This design was run with a modified .lib file in place of the original IHP SG13G2 PDK's. Gate delays, capacitances and power were changed (see the excerpt below), so these are not the results of the original IHP SG13G2. The PDK's .lef, .gds and wire RC files are unchanged.

File: src/rtl/imem_loader.sv
// Framed byte-stream program loader: assembles little-endian words from LEN_LO, LEN_HI,
// 4*N data bytes and CSUM, writes them to instruction memory, and releases cpu_hold on success.
module imem_loader #(
  parameter int unsigned TIMEOUT = 1000000
) (
  input  logic        sys_clk,
  input  logic        sys_rst,
  input  logic        start,
  input  logic [7:0]  rx_data,
  input  logic        rx_valid,
  output logic        rx_ready,
  output logic        imem_we,
  output logic [9:0]  imem_addr_w,
  output logic [31:0] imem_din,
  output logic        cpu_hold,
  output logic        busy,
  output logic        done,
  output logic        err,
  output logic [1:0]  err_code,
  output logic [10:0] words_loaded
);

  typedef enum logic [2:0] {
    S_IDLE, S_HDR0, S_HDR1, S_DATA, S_CSUM, S_DONE, S_ERR
  } state_t;

  state_t      r_state;
  state_t      w_next;
  logic [1:0]  w_code;

  logic [7:0]  r_sum;
  logic [1:0]  r_lane;
  logic [7:0]  r_len_lo;
  logic [10:0] r_len;
  logic [10:0] r_wcnt;
  logic [23:0] r_word;
  logic [31:0] r_idle;

  logic        r_rx_ready;
  logic        r_we;
  logic [9:0]  r_addr;
  logic [31:0] r_din;
  logic        r_hold;
  logic        r_busy;
  logic        r_done;
  logic        r_err;
  logic [1:0]  r_code;
  logic [10:0] r_words;

  logic        w_acc;
  logic [10:0] w_len;
  logic        w_len_ok;
  logic        w_last_data;
  logic [31:0] w_idle_next;
  logic        w_timeout;
  logic        w_start_ok;
  logic        w_next_busy;

  assign w_acc       = rx_valid && r_rx_ready;
  assign w_len       = {rx_data[2:0], r_len_lo};
  assign w_len_ok    = (rx_data[7:3] == 5'd0) && (w_len != 11'd0) && (w_len <= 11'd1024);
  assign w_last_data = (r_lane == 2'd3) && ((r_wcnt + 11'd1) == r_len);
  assign w_idle_next = r_idle + 32'd1;
  assign w_timeout   = (TIMEOUT != 0) && r_busy && !w_acc && (w_idle_next == TIMEOUT);
  assign w_start_ok  = start && ((r_state == S_IDLE) || (r_state == S_DONE) || (r_state == S_ERR));
  assign w_next_busy = (w_next == S_HDR0) || (w_next == S_HDR1) ||
                       (w_next == S_DATA) || (w_next == S_CSUM);

  always_ff @(posedge sys_clk) begin
    if (sys_rst) r_state <= S_IDLE;
    else         r_state <= w_next;
  end

  always_comb begin
    w_next = r_state;
    w_code = r_code;
    if (w_start_ok) begin
      w_next = S_HDR0;
      w_code = 2'b00;
    end else if (w_timeout) begin
      w_next = S_ERR;
      w_code = 2'b11;
    end else if (w_acc) begin
      case (r_state)
        S_HDR0: w_next = S_HDR1;
        S_HDR1: begin
          if (w_len_ok) begin
            w_next = S_DATA;
          end else begin
            w_next = S_ERR;
            w_code = 2'b01;
          end
        end
        S_DATA: if (w_last_data) w_next = S_CSUM;
        S_CSUM: begin
          if (rx_data == r_sum) begin
            w_next = S_DONE;
          end else begin
            w_next = S_ERR;
            w_code = 2'b10;
          end
        end
        default: w_next = r_state;
      endcase
    end
  end

  // Outputs are registered from the next state so they change together with r_state.
  always_ff @(posedge sys_clk) begin
    if (sys_rst) begin
      r_rx_ready <= 1'b0;
      r_we       <= 1'b0;
      r_addr     <= 10'd0;
      r_din      <= 32'd0;
      r_hold     <= 1'b1;
      r_busy     <= 1'b0;
      r_done     <= 1'b0;
      r_err      <= 1'b0;
      r_code     <= 2'b00;
      r_words    <= 11'd0;
      r_sum      <= 8'd0;
      r_lane     <= 2'd0;
      r_wcnt     <= 11'd0;
      r_idle     <= 32'd0;
    end else begin
      r_rx_ready <= w_next_busy;
      r_busy     <= w_next_busy;
      r_hold     <= (w_next != S_DONE);
      r_done     <= (w_next == S_DONE);
      r_err      <= (w_next == S_ERR);
      r_code     <= w_code;
      r_we       <= 1'b0;

      if (r_we) begin
        r_addr  <= r_addr + 10'd1;
        r_words <= r_words + 11'd1;
      end

      if (w_start_ok) begin
        r_sum   <= 8'd0;
        r_lane  <= 2'd0;
        r_wcnt  <= 11'd0;
        r_idle  <= 32'd0;
        r_addr  <= 10'd0;
        r_words <= 11'd0;
      end else if (r_busy) begin
        r_idle <= w_acc ? 32'd0 : w_idle_next;
      end

      if (w_acc) begin
        case (r_state)
          S_HDR0: begin
            r_sum    <= r_sum + rx_data;
            r_len_lo <= rx_data;
          end
          S_HDR1: begin
            r_sum <= r_sum + rx_data;
            r_len <= w_len;
          end
          S_DATA: begin
            r_sum  <= r_sum + rx_data;
            r_lane <= r_lane + 2'd1;
            case (r_lane)
              2'd0: r_word[7:0]   <= rx_data;
              2'd1: r_word[15:8]  <= rx_data;
              2'd2: r_word[23:16] <= rx_data;
              default: begin
                r_we   <= 1'b1;
                r_din  <= {rx_data, r_word};
                r_wcnt <= r_wcnt + 11'd1;
              end
            endcase
          end
          default: r_sum <= r_sum;
        endcase
      end
    end
  end

  assign rx_ready     = r_rx_ready;
  assign imem_we      = r_we;
  assign imem_addr_w  = r_addr;
  assign imem_din     = r_din;
  assign cpu_hold     = r_hold;
  assign busy         = r_busy;
  assign done         = r_done;
  assign err          = r_err;
  assign err_code     = r_code;
  assign words_loaded = r_words;

endmodule

File: config.mk
export PLATFORM = ihp-sg13g2
export DESIGN_NAME = imem_loader
export DESIGN_NICKNAME = d
export VERILOG_FILES = /design/src/rtl/imem_loader.sv
export SDC_FILE = /design/constraint.sdc
export NUM_CORES = 1
export LEC_CHECK = 0
export ABC_AREA = 0
export BUFFER_PORTS_ARGS = -buffer_cell sg13g2_buf_2
export CORE_ASPECT_RATIO = 1.5
export CORE_MARGIN = 22
export CORE_UTILIZATION = 50
export CTS_CLUSTER_SIZE = 5
export DETAILED_ROUTE_END_ITERATION = 8
export LIB_FILES = /design/modified/sg13g2_stdcell_typ_1p20V_25C.lib
export PLACE_DENSITY = 0.7
export SLEW_MARGIN = 20
export SYNTH_ARGS = -nofsm -noshare
export SYNTH_HDL_FRONTEND = slang
export SYNTH_SLANG_ARGS = --single-unit
File: constraint.sdc
create_clock -name sys_clk -period 2.9 [get_ports sys_clk]
set_input_delay 0.435 -clock sys_clk [delete_from_list [all_inputs] [get_ports sys_clk]]
set_output_delay 0.435 -clock sys_clk [all_outputs]
set_load 0.005 [all_outputs]
File: ihp-sg13g2_excerpts/config.mk
# Some lines of ihp-sg13g2/config.mk
# The design's config.mk overrides what is set with ?=.
export DONT_USE_CELLS += \
sg13g2_lgcp_1 \
sg13g2_sighold \
sg13g2_slgcp_1 \
sg13g2_dfrbp_2
export IO_PLACER_V ?= Metal2
export IO_PLACER_H ?= Metal3
export CORE_MARGIN ?= 17.5
export PLACE_DENSITY ?= 0.65
export MIN_ROUTING_LAYER    ?= Metal2
export MAX_ROUTING_LAYER    ?= Metal5
File: ihp-sg13g2_excerpts/tech.lef
# Some lines of ihp-sg13g2/lef/sg13g2_tech.lef
LAYER Metal1
  TYPE ROUTING ;
  DIRECTION HORIZONTAL ;
  PITCH 0.42 ;
  WIDTH 0.16 ;
END Metal1
LAYER Metal2
  TYPE ROUTING ;
  DIRECTION VERTICAL ;
  PITCH 0.48 ;
  WIDTH 0.20 ;
END Metal2
LAYER Metal3
  TYPE ROUTING ;
  DIRECTION HORIZONTAL ;
  PITCH 0.42 ;
  WIDTH 0.20 ;
END Metal3
LAYER Metal4
  TYPE ROUTING ;
  DIRECTION VERTICAL ;
  PITCH 0.48 ;
  WIDTH 0.20 ;
END Metal4
LAYER Metal5
  TYPE ROUTING ;
  DIRECTION HORIZONTAL ;
  PITCH 0.42 ;
  WIDTH 0.20 ;
END Metal5
# Some lines of ihp-sg13g2/lef/sg13g2_stdcell.lef
SITE CoreSite
  CLASS CORE ;
  SIZE 0.48 BY 3.78 ;
END CoreSite
File: ihp-sg13g2_excerpts/setRC.tcl
# Some lines of ihp-sg13g2/setRC.tcl
# Resistance in kohm and capacitance in pF, per um of wire. Final timing uses extracted values instead.
set_layer_rc -layer Metal2 -resistance 2.53519E-03 -capacitance 1.69121E-04
set_layer_rc -layer Metal3 -resistance 1.54329E-03 -capacitance 1.82832E-04
set_layer_rc -layer Metal4 -resistance 6.31424E-04 -capacitance 1.66454E-04
set_layer_rc -layer Metal5 -resistance 6.84051E-04 -capacitance 8.57431E-05
set_wire_rc -signal -resistance 2.07259E-03 -capacitance 1.73072E-04
set_wire_rc -clock -resistance 2.48603E-03 -capacitance 1.44812E-04
File: ihp-sg13g2_excerpts/modified/cells.lib
/* Modified .lib (not the original IHP SG13G2 values) */
/* An excerpt, not the whole library; the values are the modified ones that the flow read. It holds,
   for a selection of cell families, the type with the most total area after synthesis. Some cells
   of the worst setup path after layout are included. Some of that path's arcs have their delay
   table, with only the index points near the path's slews and loads. Of an arc's conditions, only
   those that set its delay on the path are kept. The other tables are samples, cut to their first
   index points. Other cells, attributes and tables are omitted. */
/* /design/modified/sg13g2_stdcell_typ_1p20V_25C.lib (modified) */
library (sg13g2_stdcell_typ_1p20V_25C) {
  delay_model : table_lookup;
  capacitive_load_unit (1,pf);
  leakage_power_unit : "1pW";
  time_unit : "1ns";
  voltage_unit : "1V";
  input_threshold_pct_fall : 50;
  input_threshold_pct_rise : 50;
  nom_voltage : 1.2;
  output_threshold_pct_fall : 50;
  output_threshold_pct_rise : 50;
  slew_lower_threshold_pct_fall : 20;
  slew_lower_threshold_pct_rise : 20;
  slew_upper_threshold_pct_fall : 80;
  slew_upper_threshold_pct_rise : 80;
  power_lut_template (POWER_7x7ds1) {
    variable_1 : input_transition_time;
    variable_2 : total_output_net_capacitance;
  }
  lu_table_template (TIMING_DELAY_7x7ds1) {
    variable_1 : input_net_transition;
    variable_2 : total_output_net_capacitance;
  }
  power_lut_template (passive_POWER_7x1ds1) {
    variable_1 : input_transition_time;
  }
  cell (sg13g2_a21oi_1) {
    area : 9.072;
    cell_leakage_power : 143.096;
    pin (Y) {
      direction : "output";
      function : "!((A1*A2)+B1)";
      max_capacitance : 0.3;
    }
    pin (A1) {
      direction : "input";
      capacitance : 0.00325503;
      rise_capacitance : 0.00322479;
      fall_capacitance : 0.00328527;
    }
    pin (A2) {
      direction : "input";
      capacitance : 0.00329345;
      rise_capacitance : 0.00334349;
      fall_capacitance : 0.00324341;
    }
    pin (B1) {
      direction : "input";
      capacitance : 0.00310855;
      rise_capacitance : 0.0031847;
      fall_capacitance : 0.00303241;
    }
  }
  cell (sg13g2_a221oi_1) {
    area : 14.5152;
    pin (Y) {
      direction : "output";
      function : "!((A1*A2)+(B1*B2)+C1)";
      max_capacitance : 0.3;
      timing () {
        related_pin : "A1";
        timing_sense : negative_unate;
        timing_type : combinational;
        when : "(A2 * !B1 * !B2 * !C1)";
        cell_fall (TIMING_DELAY_7x7ds1) {
          index_1 ("0.0966, 0.174");
          index_2 ("0.001, 0.0234, 0.039");
          values ( \
            "0.111911, 0.247709, 0.331814", \
            "0.143, 0.296987, 0.384287" \
          );
        }
      }
    }
    pin (A1) {
      direction : "input";
      capacitance : 0.00320387;
      rise_capacitance : 0.00317655;
      fall_capacitance : 0.0032312;
    }
    pin (A2) {
      direction : "input";
      capacitance : 0.00324267;
      rise_capacitance : 0.00329482;
      fall_capacitance : 0.00319053;
    }
    pin (B1) {
      direction : "input";
      capacitance : 0.00315849;
      rise_capacitance : 0.00314951;
      fall_capacitance : 0.00316748;
    }
    pin (B2) {
      direction : "input";
      capacitance : 0.00326224;
      rise_capacitance : 0.00333207;
      fall_capacitance : 0.00319242;
    }
    pin (C1) {
      direction : "input";
      capacitance : 0.00308437;
      rise_capacitance : 0.00316804;
      fall_capacitance : 0.0030007;
    }
  }
  cell (sg13g2_and2_1) {
    area : 9.072;
    cell_leakage_power : 101.831;
    pin (X) {
      direction : "output";
      function : "(A*B)";
      max_capacitance : 0.3;
      timing () {
        related_pin : "A";
        timing_sense : positive_unate;
        timing_type : combinational;
        cell_rise (TIMING_DELAY_7x7ds1) {
          index_1 ("0.0186, 0.0966");
          index_2 ("0.001, 0.0234");
          values ( \
            "0.0636456, 0.129679", \
            "0.0945477, 0.161515" \
          );
        }
      }
    }
    pin (A) {
      direction : "input";
      capacitance : 0.00289852;
      rise_capacitance : 0.00290058;
      fall_capacitance : 0.00289644;
    }
    pin (B) {
      direction : "input";
      capacitance : 0.00289118;
      rise_capacitance : 0.00295203;
      fall_capacitance : 0.00283032;
    }
  }
  cell (sg13g2_buf_1) {
    area : 7.2576;
    cell_leakage_power : 134.587;
    pin (X) {
      direction : "output";
      function : "A";
      max_capacitance : 0.3;
      timing () {
        related_pin : "A";
        timing_sense : positive_unate;
        timing_type : combinational;
        cell_rise (TIMING_DELAY_7x7ds1) {
          index_1 ("0.0186, 0.0966");
          index_2 ("0.001, 0.0234, 0.039");
          values ( \
            "0.0362817, 0.08418, 0.11599", \
            "0.0605712, 0.108936, 0.140799" \
          );
        }
      }
    }
    pin (A) {
      direction : "input";
      capacitance : 0.00212759;
      rise_capacitance : 0.00215517;
      fall_capacitance : 0.00210001;
    }
  }
  cell (sg13g2_dfrbpq_1) {
    area : 48.9888;
    cell_leakage_power : 464.57;
    pin (Q) {
      direction : "output";
      function : "IQ";
      max_capacitance : 0.3;
      timing () {
        related_pin : "CLK";
        timing_sense : non_unate;
        timing_type : rising_edge;
        cell_rise (TIMING_DELAY_7x7ds1) {
          index_1 ("0.0186, 0.0966, 0.174");
          index_2 ("0.0234, 0.039");
          values ( \
            "0.212694, 0.254277", \
            "0.249314, 0.291009", \
            "0.27384, 0.315524" \
          );
        }
      }
    }
    pin (CLK) {
      direction : "input";
      capacitance : 0.00254811;
      rise_capacitance : 0.0027318;
      fall_capacitance : 0.00233379;
      internal_power () {
        rise_power (passive_POWER_7x1ds1) {
          index_1 ("0.0186, 0.0966");
          values ( \
            "0.013919, 0.0134322" \
          );
        }
      }
    }
    pin (D) {
      direction : "input";
      capacitance : 0.00130605;
      rise_capacitance : 0.00129677;
      fall_capacitance : 0.00131534;
    }
    pin (RESET_B) {
      direction : "input";
      capacitance : 0.00467973;
      rise_capacitance : 0.00468886;
      fall_capacitance : 0.00467211;
    }
    ff (IQ,IQN) {
      clear : "RESET_B'";
      clocked_on : "CLK";
      next_state : "D";
    }
  }
  cell (sg13g2_inv_1) {
    area : 5.4432;
    cell_leakage_power : 87.5744;
    pin (Y) {
      direction : "output";
      function : "!(A)";
      max_capacitance : 0.3;
      timing () {
        related_pin : "A";
        timing_sense : negative_unate;
        timing_type : combinational;
        cell_rise (TIMING_DELAY_7x7ds1) {
          index_1 ("0.0186, 0.0966, 0.174");
          index_2 ("0.001, 0.0234, 0.039");
          values ( \
            "0.0215929, 0.0891417, 0.134544", \
            "0.0418251, 0.133748, 0.180959", \
            "0.0519323, 0.169082, 0.221799" \
          );
        }
      }
    }
    pin (A) {
      direction : "input";
      capacitance : 0.0029248;
      rise_capacitance : 0.00297758;
      fall_capacitance : 0.00287202;
    }
  }
  cell (sg13g2_mux2_1) {
    area : 18.144;
    cell_leakage_power : 177.364;
    pin (X) {
      direction : "output";
      function : "(!S*A0)+(S*A1)";
      max_capacitance : 0.3;
      internal_power () {
        related_pin : "S";
        rise_power (POWER_7x7ds1) {
          index_1 ("0.0186, 0.0966");
          index_2 ("0.001, 0.0234");
          values ( \
            "0.00635374, 0.00662016", \
            "0.0062898, 0.00654271" \
          );
        }
      }
    }
    pin (A0) {
      direction : "input";
      capacitance : 0.00216883;
      rise_capacitance : 0.00220195;
      fall_capacitance : 0.0021357;
    }
    pin (A1) {
      direction : "input";
      capacitance : 0.00225;
      rise_capacitance : 0.00228298;
      fall_capacitance : 0.00221701;
    }
    pin (S) {
      direction : "input";
      capacitance : 0.00393924;
      rise_capacitance : 0.00397534;
      fall_capacitance : 0.00390314;
    }
  }
  cell (sg13g2_mux2_2) {
    area : 19.9584;
    pin (X) {
      direction : "output";
      function : "(!S*A0)+(S*A1)";
      max_capacitance : 0.6;
      timing () {
        related_pin : "S";
        timing_sense : negative_unate;
        timing_type : combinational;
        when : "(A0 * !A1)";
        cell_fall (TIMING_DELAY_7x7ds1) {
          index_1 ("0.174, 0.3294");
          index_2 ("0.001, 0.0468, 0.078");
          values ( \
            "0.152383, 0.208226, 0.235211", \
            "0.174139, 0.229951, 0.2568" \
          );
        }
      }
    }
    pin (A0) {
      direction : "input";
      capacitance : 0.00216222;
      rise_capacitance : 0.00219301;
      fall_capacitance : 0.00213143;
    }
    pin (A1) {
      direction : "input";
      capacitance : 0.00224271;
      rise_capacitance : 0.00227361;
      fall_capacitance : 0.00221181;
    }
    pin (S) {
      direction : "input";
      capacitance : 0.0039329;
      rise_capacitance : 0.00396911;
      fall_capacitance : 0.00389669;
    }
  }
  cell (sg13g2_nand2_1) {
    area : 7.2576;
    cell_leakage_power : 59.3093;
    pin (Y) {
      direction : "output";
      function : "!(A*B)";
      max_capacitance : 0.3;
      internal_power () {
        related_pin : "B";
        rise_power (POWER_7x7ds1) {
          index_1 ("0.0186, 0.0966, 0.174");
          index_2 ("0.001, 0.0234");
          values ( \
            "0.00209078, 0.00224892", \
            "0.00192727, 0.00210301", \
            "0.00205197, 0.00203692" \
          );
        }
      }
    }
    pin (A) {
      direction : "input";
      capacitance : 0.00239532;
      rise_capacitance : 0.00242994;
      fall_capacitance : 0.0023607;
    }
    pin (B) {
      direction : "input";
      capacitance : 0.00247184;
      rise_capacitance : 0.0025697;
      fall_capacitance : 0.00237397;
    }
  }
  cell (sg13g2_nand4_1) {
    area : 10.8864;
    pin (Y) {
      direction : "output";
      function : "!(A*B*C*D)";
      max_capacitance : 0.3;
      timing () {
        related_pin : "D";
        timing_sense : negative_unate;
        timing_type : combinational;
        cell_fall (TIMING_DELAY_7x7ds1) {
          index_1 ("0.0966, 0.174, 0.3294");
          index_2 ("0.001, 0.0234");
          values ( \
            "0.11641, 0.310284", \
            "0.135355, 0.335377", \
            "0.163164, 0.378796" \
          );
        }
      }
    }
    pin (A) {
      direction : "input";
      capacitance : 0.00238295;
      rise_capacitance : 0.00240905;
      fall_capacitance : 0.00235685;
    }
    pin (B) {
      direction : "input";
      capacitance : 0.00249858;
      rise_capacitance : 0.00257879;
      fall_capacitance : 0.00241836;
    }
    pin (C) {
      direction : "input";
      capacitance : 0.00251413;
      rise_capacitance : 0.00260489;
      fall_capacitance : 0.00242337;
    }
    pin (D) {
      direction : "input";
      capacitance : 0.00248945;
      rise_capacitance : 0.00259065;
      fall_capacitance : 0.00238826;
    }
  }
  cell (sg13g2_nor2_1) {
    area : 7.2576;
    cell_leakage_power : 77.1189;
    pin (Y) {
      direction : "output";
      function : "!(A+B)";
      max_capacitance : 0.3;
      timing () {
        related_pin : "B";
        timing_sense : negative_unate;
        timing_type : combinational;
        cell_rise (TIMING_DELAY_7x7ds1) {
          index_1 ("0.3294, 0.6408");
          index_2 ("0.001, 0.0234, 0.039");
          values ( \
            "0.0962903, 0.324353, 0.435384", \
            "0.121262, 0.420925, 0.558158" \
          );
        }
      }
    }
    pin (A) {
      direction : "input";
      capacitance : 0.00240214;
      rise_capacitance : 0.00237962;
      fall_capacitance : 0.00242465;
    }
    pin (B) {
      direction : "input";
      capacitance : 0.00230606;
      rise_capacitance : 0.00236429;
      fall_capacitance : 0.00224782;
    }
  }
  cell (sg13g2_o21ai_1) {
    area : 9.072;
    cell_leakage_power : 89.9144;
    pin (Y) {
      direction : "output";
      function : "!((A1+A2)*B1)";
      max_capacitance : 0.3;
      timing () {
        related_pin : "A1";
        timing_sense : negative_unate;
        timing_type : combinational;
        cell_rise (TIMING_DELAY_7x7ds1) {
          index_1 ("0.0186, 0.0966, 0.174");
          index_2 ("0.001, 0.0234, 0.039");
          values ( \
            "0.0741941, 0.248226, 0.367392", \
            "0.105837, 0.284196, 0.403676", \
            "0.126411, 0.314979, 0.434897" \
          );
        }
      }
    }
    pin (A1) {
      direction : "input";
      capacitance : 0.00300068;
      rise_capacitance : 0.00308312;
      fall_capacitance : 0.00291824;
    }
    pin (A2) {
      direction : "input";
      capacitance : 0.00297313;
      rise_capacitance : 0.00313951;
      fall_capacitance : 0.00280676;
    }
    pin (B1) {
      direction : "input";
      capacitance : 0.00285657;
      rise_capacitance : 0.00293666;
      fall_capacitance : 0.00277648;
    }
  }
  cell (sg13g2_or3_1) {
    area : 12.7008;
    cell_leakage_power : 147.527;
    pin (X) {
      direction : "output";
      function : "(A+B+C)";
      max_capacitance : 0.3;
      timing () {
        related_pin : "A";
        timing_sense : positive_unate;
        timing_type : combinational;
        cell_rise (TIMING_DELAY_7x7ds1) {
          index_1 ("0.0186, 0.0966, 0.174");
          index_2 ("0.001, 0.0234, 0.039");
          values ( \
            "0.0794044, 0.162602, 0.216366", \
            "0.129694, 0.213377, 0.267091", \
            "0.163884, 0.24891, 0.302578" \
          );
        }
      }
    }
    pin (A) {
      direction : "input";
      capacitance : 0.00215321;
      rise_capacitance : 0.00216199;
      fall_capacitance : 0.00214444;
    }
    pin (B) {
      direction : "input";
      capacitance : 0.00209793;
      rise_capacitance : 0.00212844;
      fall_capacitance : 0.00206743;
    }
    pin (C) {
      direction : "input";
      capacitance : 0.00199456;
      rise_capacitance : 0.00207449;
      fall_capacitance : 0.00191463;
    }
  }
  cell (sg13g2_tiehi) {
    area : 7.2576;
    cell_leakage_power : 61.5501;
    pin (L_HI) {
      direction : "output";
      function : "1";
    }
  }
  cell (sg13g2_xnor2_1) {
    area : 14.5152;
    cell_leakage_power : 229.825;
    pin (Y) {
      direction : "output";
      function : "!(A^B)";
      max_capacitance : 0.3;
      timing () {
        related_pin : "A";
        timing_sense : non_unate;
        timing_type : combinational;
        cell_rise (TIMING_DELAY_7x7ds1) {
          index_1 ("0.0186, 0.0966, 0.174");
          index_2 ("0.001, 0.0234");
          values ( \
            "0.0462367, 0.158453", \
            "0.0696471, 0.185796", \
            "0.0841901, 0.209412" \
          );
        }
      }
    }
    pin (A) {
      direction : "input";
      capacitance : 0.00550935;
      rise_capacitance : 0.00554188;
      fall_capacitance : 0.00547683;
    }
    pin (B) {
      direction : "input";
      capacitance : 0.00498654;
      rise_capacitance : 0.00500742;
      fall_capacitance : 0.00496567;
    }
  }
}
(results with the modified .lib)
# Word-level counts from Yosys, hierarchy flattened
# Cells that the tools add are included.
[word_totals] word_cells=108 input_bits=12 regBits=159 out_inout_bits=61
[op_classes] n_bitwise=4 addsub=6 n_eq_ne=22 reduce_logical=32 order_cmp=1 mux=24
[ops] op="two-way mux 11 bit" count=4
[ops] op="adder 32 x 1 -> 32 bit, second input constant" count=1
[ops] op="== test 32 x 20 -> 1 bit, second input constant" count=1
[ops] op="two-way mux 32 bit" count=1
[ops] op="two-way mux 8 bit" count=3
[ops] op="adder 11 x 1 -> 11 bit, second input constant" count=2
[ops] op="== test 3 bit, second input constant" count=6
[ops] op="two-way mux 2 bit" count=8
[ops] op="AND reduction 4 bit" count=4
[ops] op="two-way mux 3 bit" count=5
[ops] op="== test 3 x 2 -> 1 bit, second input constant" count=4
[ops] op="case mux 3 bit (4 select lines)" count=1
[ops] op="== test 11 bit" count=1
[ops] op="<= comparator 11 bit, second input constant" count=1
[ops] op="nonzero test 11 bit" count=1
[ops] op="adder 10 x 1 -> 10 bit, second input constant" count=1
[ops] op="inequality test 3 bit, second input constant" count=3
[ops] op="AND reduction 3 bit" count=3
[ops] op="OR reduction 3 bit" count=3
[ops] op="adder 8 bit" count=1
[ops] op="== test 8 bit" count=1
[ops] op="logical AND 1 bit" count=7
[ops] op="== test 3 x 1 -> 1 bit, second input constant" count=2
[ops] op="zero test 5 bit" count=1
[ops] op="15 further kinds" count=24

# Logic depth before layout (Yosys ltp)
[logic_depth] ltp_word=12 depth_mapped=12 depth_no_buf=8

# Least setup slack after synthesis
# OpenSTA, ideal clock, no wires.
[synth_timing] path_type="input to register" startpoint="in rx_valid" endpoint="reg r_busy, in the netlist busy" t_required_ns=2.778 path_slack_ns=1.126 setup_time_ns=0.122 path_buffers=1 path_stages=9 arrival_time_ns=1.652 path_cell_list="buf_8 > and2_2 > nand2_2 > or3_1 > nor4_2 > nand4_1 > a221oi_1 > mux2_2 > a21oi_2"
[synth_between] elab_chain_cells=10 word_cells_on_any_way=14 classes_between="4 x eq/ne; 3 x mux; 7 x reduce/logical"
[synth_rtl] item="start: declaration" line="10" text="input logic rx_valid,"
[synth_rtl] item="logical AND 1 bit (*)" line="59" text="assign w_acc = rx_valid && r_rx_ready;"
[synth_rtl] item="zero test 1 bit" line="64" text="assign w_timeout = (TIMEOUT != 0) && r_busy && !w_acc && (w_idle_next == TIMEOUT);"
[synth_rtl] item="logical AND 1 bit (2 in series)" line="64"
[synth_rtl] item="two-way mux 3 bit (*)" line="80" text="end else if (w_timeout) begin"
[synth_rtl] item="two-way mux 3 bit (*)" line="77" text="if (w_start_ok) begin"
[synth_rtl] item="== test 3 x 1 -> 1 bit or == test 3 x 2 -> 1 bit (tied branches)" line="66" text="assign w_next_busy = (w_next == S_HDR0) || (w_next == S_HDR1) ||"
[synth_rtl] item="logical OR 1 bit (2 in series)" line="66"
[synth_rtl] item="logical OR 1 bit (*)" line="67" text="(w_next == S_DATA) || (w_next == S_CSUM);"
[synth_rtl] item="end signal: assignment" line="127" text="r_busy <= w_next_busy;"
[synth_rtl] item="end: declaration" line="44" text="logic r_busy;"
# Every way passes the cells marked *; elsewhere a longest branch is shown, timed or not.
# A chain may end at the register's enable or synchronous reset.

# Worst setup path after layout
[layout_timing] startpoint="reg r_wcnt[2]" endpoint="reg r_busy, in the netlist busy"
[layout_between] elab_chain_cells=12 word_cells_on_any_way=15 classes_between="1 x add/sub; 5 x eq/ne; 5 x mux; 4 x reduce/logical"
[layout_rtl] item="start: declaration" line="35" text="logic [10:0] r_wcnt;"
[layout_rtl] item="start signal: assignment" line="170" text="r_wcnt <= r_wcnt + 11'd1;"
[layout_rtl] item="adder 11 x 1 -> 11 bit (*)" line="62" text="assign w_last_data = (r_lane == 2'd3) && ((r_wcnt + 11'd1) == r_len);"
[layout_rtl] item="== test 11 bit (*)" line="62"
[layout_rtl] item="logical AND 1 bit (*)" line="62"
[layout_rtl] item="two-way mux 3 bit (*)" line="94" text="S_DATA: if (w_last_data) w_next = S_CSUM;"
[layout_rtl] item="case mux 3 bit (4 select lines) (*)" line="84" text="case (r_state)"
[layout_rtl] item="two-way mux 3 bit (*)" line="83" text="end else if (w_acc) begin"
[layout_rtl] item="two-way mux 3 bit (*)" line="80"
[layout_rtl] item="two-way mux 3 bit (*)" line="77"
[layout_rtl] item="== test 3 x 1 -> 1 bit or == test 3 x 2 -> 1 bit (tied branches)" line="66"
[layout_rtl] item="logical OR 1 bit (2 in series)" line="66"
[layout_rtl] item="logical OR 1 bit (*)" line="67"
# Marks and branches as above.

# The excerpt's cells in the synthesized netlist
[synth_cell_usage] cell_type="dfrbpq_1" count=159 area_um2=7789.2
[synth_cell_usage] cell_type="mux2_1" count=46 area_um2=834.6
[synth_cell_usage] cell_type="nand2_1" count=112 area_um2=812.9
[synth_cell_usage] cell_type="nor2_1" count=105 area_um2=762.0
[synth_cell_usage] cell_type="a21oi_1" count=81 area_um2=734.8
[synth_cell_usage] cell_type="o21ai_1" count=58 area_um2=526.2
[synth_cell_usage] cell_type="buf_1" count=69 area_um2=500.8
[synth_cell_usage] cell_type="xnor2_1" count=24 area_um2=348.4
[synth_cell_usage] cell_type="and2_1" count=23 area_um2=208.7
[synth_cell_usage] cell_type="nand4_1" count=18 area_um2=196.0
[synth_cell_usage] cell_type="inv_1" count=19 area_um2=103.4
[synth_cell_usage] cell_type="or3_1" count=8 area_um2=101.6
[synth_cell_usage] cell_type="a221oi_1" count=5 area_um2=72.6
[synth_cell_usage] cell_type="mux2_2" count=1 area_um2=20.0
[synth_cell_usage] cell_type="tiehi" count=1 area_um2=7.3
[synth_cell_usage] cell_type="types not in the excerpt (22)" count=212 area_um2=2463.0
[synth_cell_usage] cell_type="all cells" count=941 area_um2=15481.3

# Slew, load and delay along the final worst setup path
# With extracted wires. A load is pins plus wire; the timer also models wire resistance, so a delay can differ from the table's value at that load.
[layout_path_start] path_type="register to register" launch_clk_at_ns=0.2503
[layout_path_arcs] cell_type="dfrbpq_1" pins="CLK -> Q" edges="rise -> rise" wire_delay_in_ns=0.0000 in_slew_ns=0.0178 load_pF=0.0324 arc_delay_ns=0.2358 t_out_ns=0.4861
[layout_path_arcs] cell_type="nand4_1" pins="C -> Y" edges="rise -> fall" wire_delay_in_ns=0.0006 in_slew_ns=0.1313 load_pF=0.0278 arc_delay_ns=0.3569 t_out_ns=0.8437
[layout_path_arcs] cell_type="nor2_1" pins="B -> Y" edges="fall -> rise" wire_delay_in_ns=0.0003 in_slew_ns=0.3507 load_pF=0.0042 arc_delay_ns=0.1308 t_out_ns=0.9748
[layout_path_arcs] cell_type="a221oi_1" pins="A1 -> Y" edges="rise -> fall" wire_delay_in_ns=0.0000 in_slew_ns=0.1146 load_pF=0.0079 arc_delay_ns=0.1625 t_out_ns=1.1373
[layout_path_arcs] cell_type="nor4_2" pins="C -> Y" edges="fall -> rise" wire_delay_in_ns=0.0001 in_slew_ns=0.1324 load_pF=0.0111 arc_delay_ns=0.2030 t_out_ns=1.3404
[layout_path_arcs] cell_type="nand4_1" pins="D -> Y" edges="rise -> fall" wire_delay_in_ns=0.0001 in_slew_ns=0.1736 load_pF=0.0117 arc_delay_ns=0.2307 t_out_ns=1.5712
[layout_path_arcs] cell_type="a221oi_1" pins="B2 -> Y" edges="fall -> rise" wire_delay_in_ns=0.0002 in_slew_ns=0.1746 load_pF=0.0068 arc_delay_ns=0.2697 t_out_ns=1.8411
[layout_path_arcs] cell_type="mux2_2" pins="S -> X" edges="rise -> fall" wire_delay_in_ns=0.0001 in_slew_ns=0.2033 load_pF=0.0088 arc_delay_ns=0.1660 t_out_ns=2.0071
[layout_path_arcs] cell_type="a21oi_2" pins="A2 -> Y" edges="fall -> rise" wire_delay_in_ns=0.0001 in_slew_ns=0.0319 load_pF=0.0015 arc_delay_ns=0.0732 t_out_ns=2.0804
[layout_path_end] arrival_time_ns=2.0805 t_required_ns=3.0212 path_slack_ns=0.9407

(results with the modified .lib)
==> impl_metrics.toml <==
[run_status]
outcome = "finished with violations"
violations = "fanout limit"

[timing]
fin_ws_ns = 0.941
final.period_utilization = 0.676
period_minus_slack_ns = 1.96
max_freq_ghz = 0.510
worst_clock_skew_ns = 0.0143
drv_fanout = 1
finalSetupViolCount = 0
maxSlewHeadroom = 0.812
hold_viol = 0
slew_viol_final = 0
rsz0062_at_grt = "false"
tns_ns = 0
tightest_slew_ns = 0.471

[synthesis]
synth_xor_area_frac = 0.0441
synth_flop_cell = "dfrbpq_1"
yosysWarnings = 1
synthMuxAreaShare = 0.0552
synthCells = 941
syn_area_um2 = 15500
yosysUniqueCellTypes = 37
seq_area_frac_synth = 0.503
synth_seq_cells = 159
synth_comb_area_leader = "simple AND/OR/NAND/NOR gates"
synth_compound_area_frac = 0.108
avgSynthCellArea_um2 = 16.5
yosys.area_share.simple = 0.226

[routing]
detail-route-antenna-nets = 0
route.detailed.drc = 0
viasPerCell = 5.78
routed_wirelength_um = 28200
wl_per_cell_um = 23.7
vias = 6880
drt_iter0_drc = 370
first_pass_iters = 5
wl_metal2_um = 16400
dr_wl_metal3_um = 10600
metal4_length_um = 1150

[critical_path]
r2r_end = "busy"
worst_setup_path_start_kind = "flip-flop"
slowest_stage = "nand4_1"
crit_path_cell_trace = "nand4_1 > nor2_1 > a221oi_1 > nor4_2 > nand4_1 > a221oi_1 > mux2_2 > a21oi_2"
crit_family = "simple AND/OR/NAND/NOR gates"
cpPeakStageDelay_ns = 0.36
crit_path_start = "r_wcnt[2]"
reg2reg_from = "r_wcnt[2]"
crit_path_end = "busy"
crit_fanout = 7
critPathKind = "reg -> reg"
critPathArrivalTime_ns = 2.08
r2r_slack_ns = 0.94
cp_num_buf_inv = 0
endpoint_kind = "flip-flop"
rr_worst_depth = 8
cp.depth = 8
required_ns = 3.02

[clock_network]
ctsHoldBuffers = 0
cts-root-buf = "buf_8"
clk_latency_ns = 0.25
postCtsSetupBuffers = 0
clockBufferDepth = 3
cts_tree = "done"
ctsResizeCount = 0
cts.sinks = 159
clkTransAtPathRegs_ns = 0.02
htreeDepth = 5
numCtsBuffers = 49

[cells_and_area]
num-fill-cells = 1606
final_area_um2 = 18400
drive_gt1_frac = 0.113
nNetsFinal = 1203
area_growth_pct = 18.8
fin_cells = 1190
antenna_cells = 0

[die]
nWellTaps = 0
rows = 56
start_util = 0.510
fp.dieH_um = 260
coreArea_um2 = 30400
ios = 73
chipWidth_um = 188
die_area_um2 = 48700

[pwr]
swShare = 0.138
max-vdd-ir-drop_mv = 3.87
p_comb_frac = 0.029
power.density_nw_per_um2 = 338
p_leak_nw = 884
switchingPower_w = 0.000860
total_power_w = 0.00621
clkPwrFrac = 0.352
intPower_w = 0.00535
pwr-share-seq = 0.619

[min_path]
hold_path.class = "reg -> reg"

[global_route]
overflow = 0
grt_pass1_vias = 6861
top_usage_layer = "Metal2"
antenna_found_initial = 0
metal2_usage = 0.220
grt_max_degree = 17
grt_usage = 0.0788
metal3_usage = 0.105
grt.metal4_usage = 0.00427
grt_pass1_wl_um = 45200

[place]
placed_cells = 1140
routabilityCongestion = 0.508
portBuffers = 72
placed_area_um2 = 16900
dp_slack_ns = 0.941
post-dp-hpwl_um = 21200

[run]
cap_violations = 0
==> area by class of cell <==
type / count / area (µm²) / area share
Clock buffer: 50 / 1510 / 0.0823
Sequential cell: 159 / 7790 / 0.424
Multi-Input combinational cell: 666 / 6710 / 0.365
Inverter: 19 / 103 / 0.00562
Tie cell: 159 / 1150 / 0.0627
Timing Repair Buffer: 137 / 1120 / 0.0612
==> routing by layer <==
layer	share of wire	up-vias
Metal5	0.0012	-
Metal4	0.041	4
Metal3	0.38	179
Metal2	0.58	3026
Metal1	-	3671
==> registers in the layout, indices dropped and copies added, names as in the netlist, 3 cells and up <==
name          cells
imem_addr_w      10
imem_din         32
r_idle           32
r_len            11
r_len_lo          8
r_state           3
r_sum             8
r_wcnt           11
r_word           24
words_loaded     11
==> cells in the mapped netlist (2+ instances only) <==
| cell type | count | share of area |
|---|---|---|
| nand3b_1 | 6 | 0.0049 |
| nand2_2 | 2 | 0.0014 |
| buf_2 | 13 | 0.0076 |
| dfrbpq_1 | 159 | 0.50 |
| buf_8 | 6 | 0.0091 |
| nand3_1 | 31 | 0.018 |
| nor2b_1 | 17 | 0.010 |
| a21o_1 | 3 | 0.0025 |
| a221oi_1 | 5 | 0.0047 |
| nor3_1 | 18 | 0.011 |
| a21oi_1 | 81 | 0.047 |
| buf_4 | 8 | 0.0075 |
| nor4_2 | 4 | 0.0056 |
| and4_1 | 9 | 0.0084 |
| inv_1 | 19 | 0.0067 |
| a21oi_2 | 2 | 0.0019 |
| xnor2_1 | 24 | 0.023 |
| xor2_1 | 23 | 0.022 |
| nor4_1 | 11 | 0.0077 |
| and2_1 | 23 | 0.013 |
| buf_1 | 69 | 0.032 |
| or4_1 | 5 | 0.0047 |
| nand4_1 | 18 | 0.013 |
| or2_1 | 6 | 0.0035 |
| or3_1 | 8 | 0.0066 |
| nand2b_1 | 12 | 0.0070 |
| nor2_1 | 105 | 0.049 |
| nand2_1 | 112 | 0.053 |
| and3_1 | 8 | 0.0066 |
| a22oi_1 | 25 | 0.018 |
| mux2_1 | 46 | 0.054 |
| o21ai_1 | 58 | 0.034 |
==> cells by family after synthesis <==
group | Yosys count
XOR/XNOR | 47
buffers and inverters | 115
flip-flops | 159
AND/OR/NAND/NOR | 398
multiplexers | 47
other | 1
AO/OA/AOI/OAI | 174
==> through the flow <==
step                hold slack (ns)  utilization
finish                        0.269        0.605
global route                  0.281        0.605
CTS                           0.270        0.605
detailed placement            0.265        0.556
global placement              0.264        0.556
floorplan                     0.255            -
==> placed cells by master, fill, tap and decap left out, types with 24 or more instances in the layout <==
cell type | netlist | routed
dfrbpq_1 | 159 | 159
tiehi | 1 | 159
nand2_1 | 112 | 112
nor2_1 | 105 | 105
a21oi_1 | 81 | 81
buf_2 | 13 | 73
buf_1 | 69 | 65
o21ai_1 | 58 | 58
mux2_1 | 46 | 46
buf_8 | 6 | 33
nand3_1 | 31 | 31
a22oi_1 | 25 | 25
xnor2_1 | 24 | 24
==> how the worst min path moves through the flow <==
stage,from,to,slack (ns),cells after the start
6_report,r_word[22],r_word[22],0.27,1
5_1_grt,r_word[23],r_word[23],0.28,1
4_1_cts,r_word[12],r_word[12],0.27,1
3_5_place_dp,r_word[19],r_word[19],0.26,1
3_3_place_gp,r_word[14],r_word[14],0.26,1
2_1_floorplan,r_word[10],r_word[10],0.26,1
==> power by group through the flow <==
| stage | registers, W | clock network [W] | logic [W] |
|---|---|---|---|
| floorplan | 0.00385 | 0 | 0.000138 |
| global placement | 0.00387 | 0 | 0.000176 |
| detailed placement | 0.00387 | 0 | 0.000177 |
| CTS | 0.00384 | 0.00221 | 0.000178 |
| global route | 0.00385 | 0.00231 | 0.000206 |
| finish | 0.00384 | 0.00219 | 0.000181 |
Power figures use the tool's default switching activity.
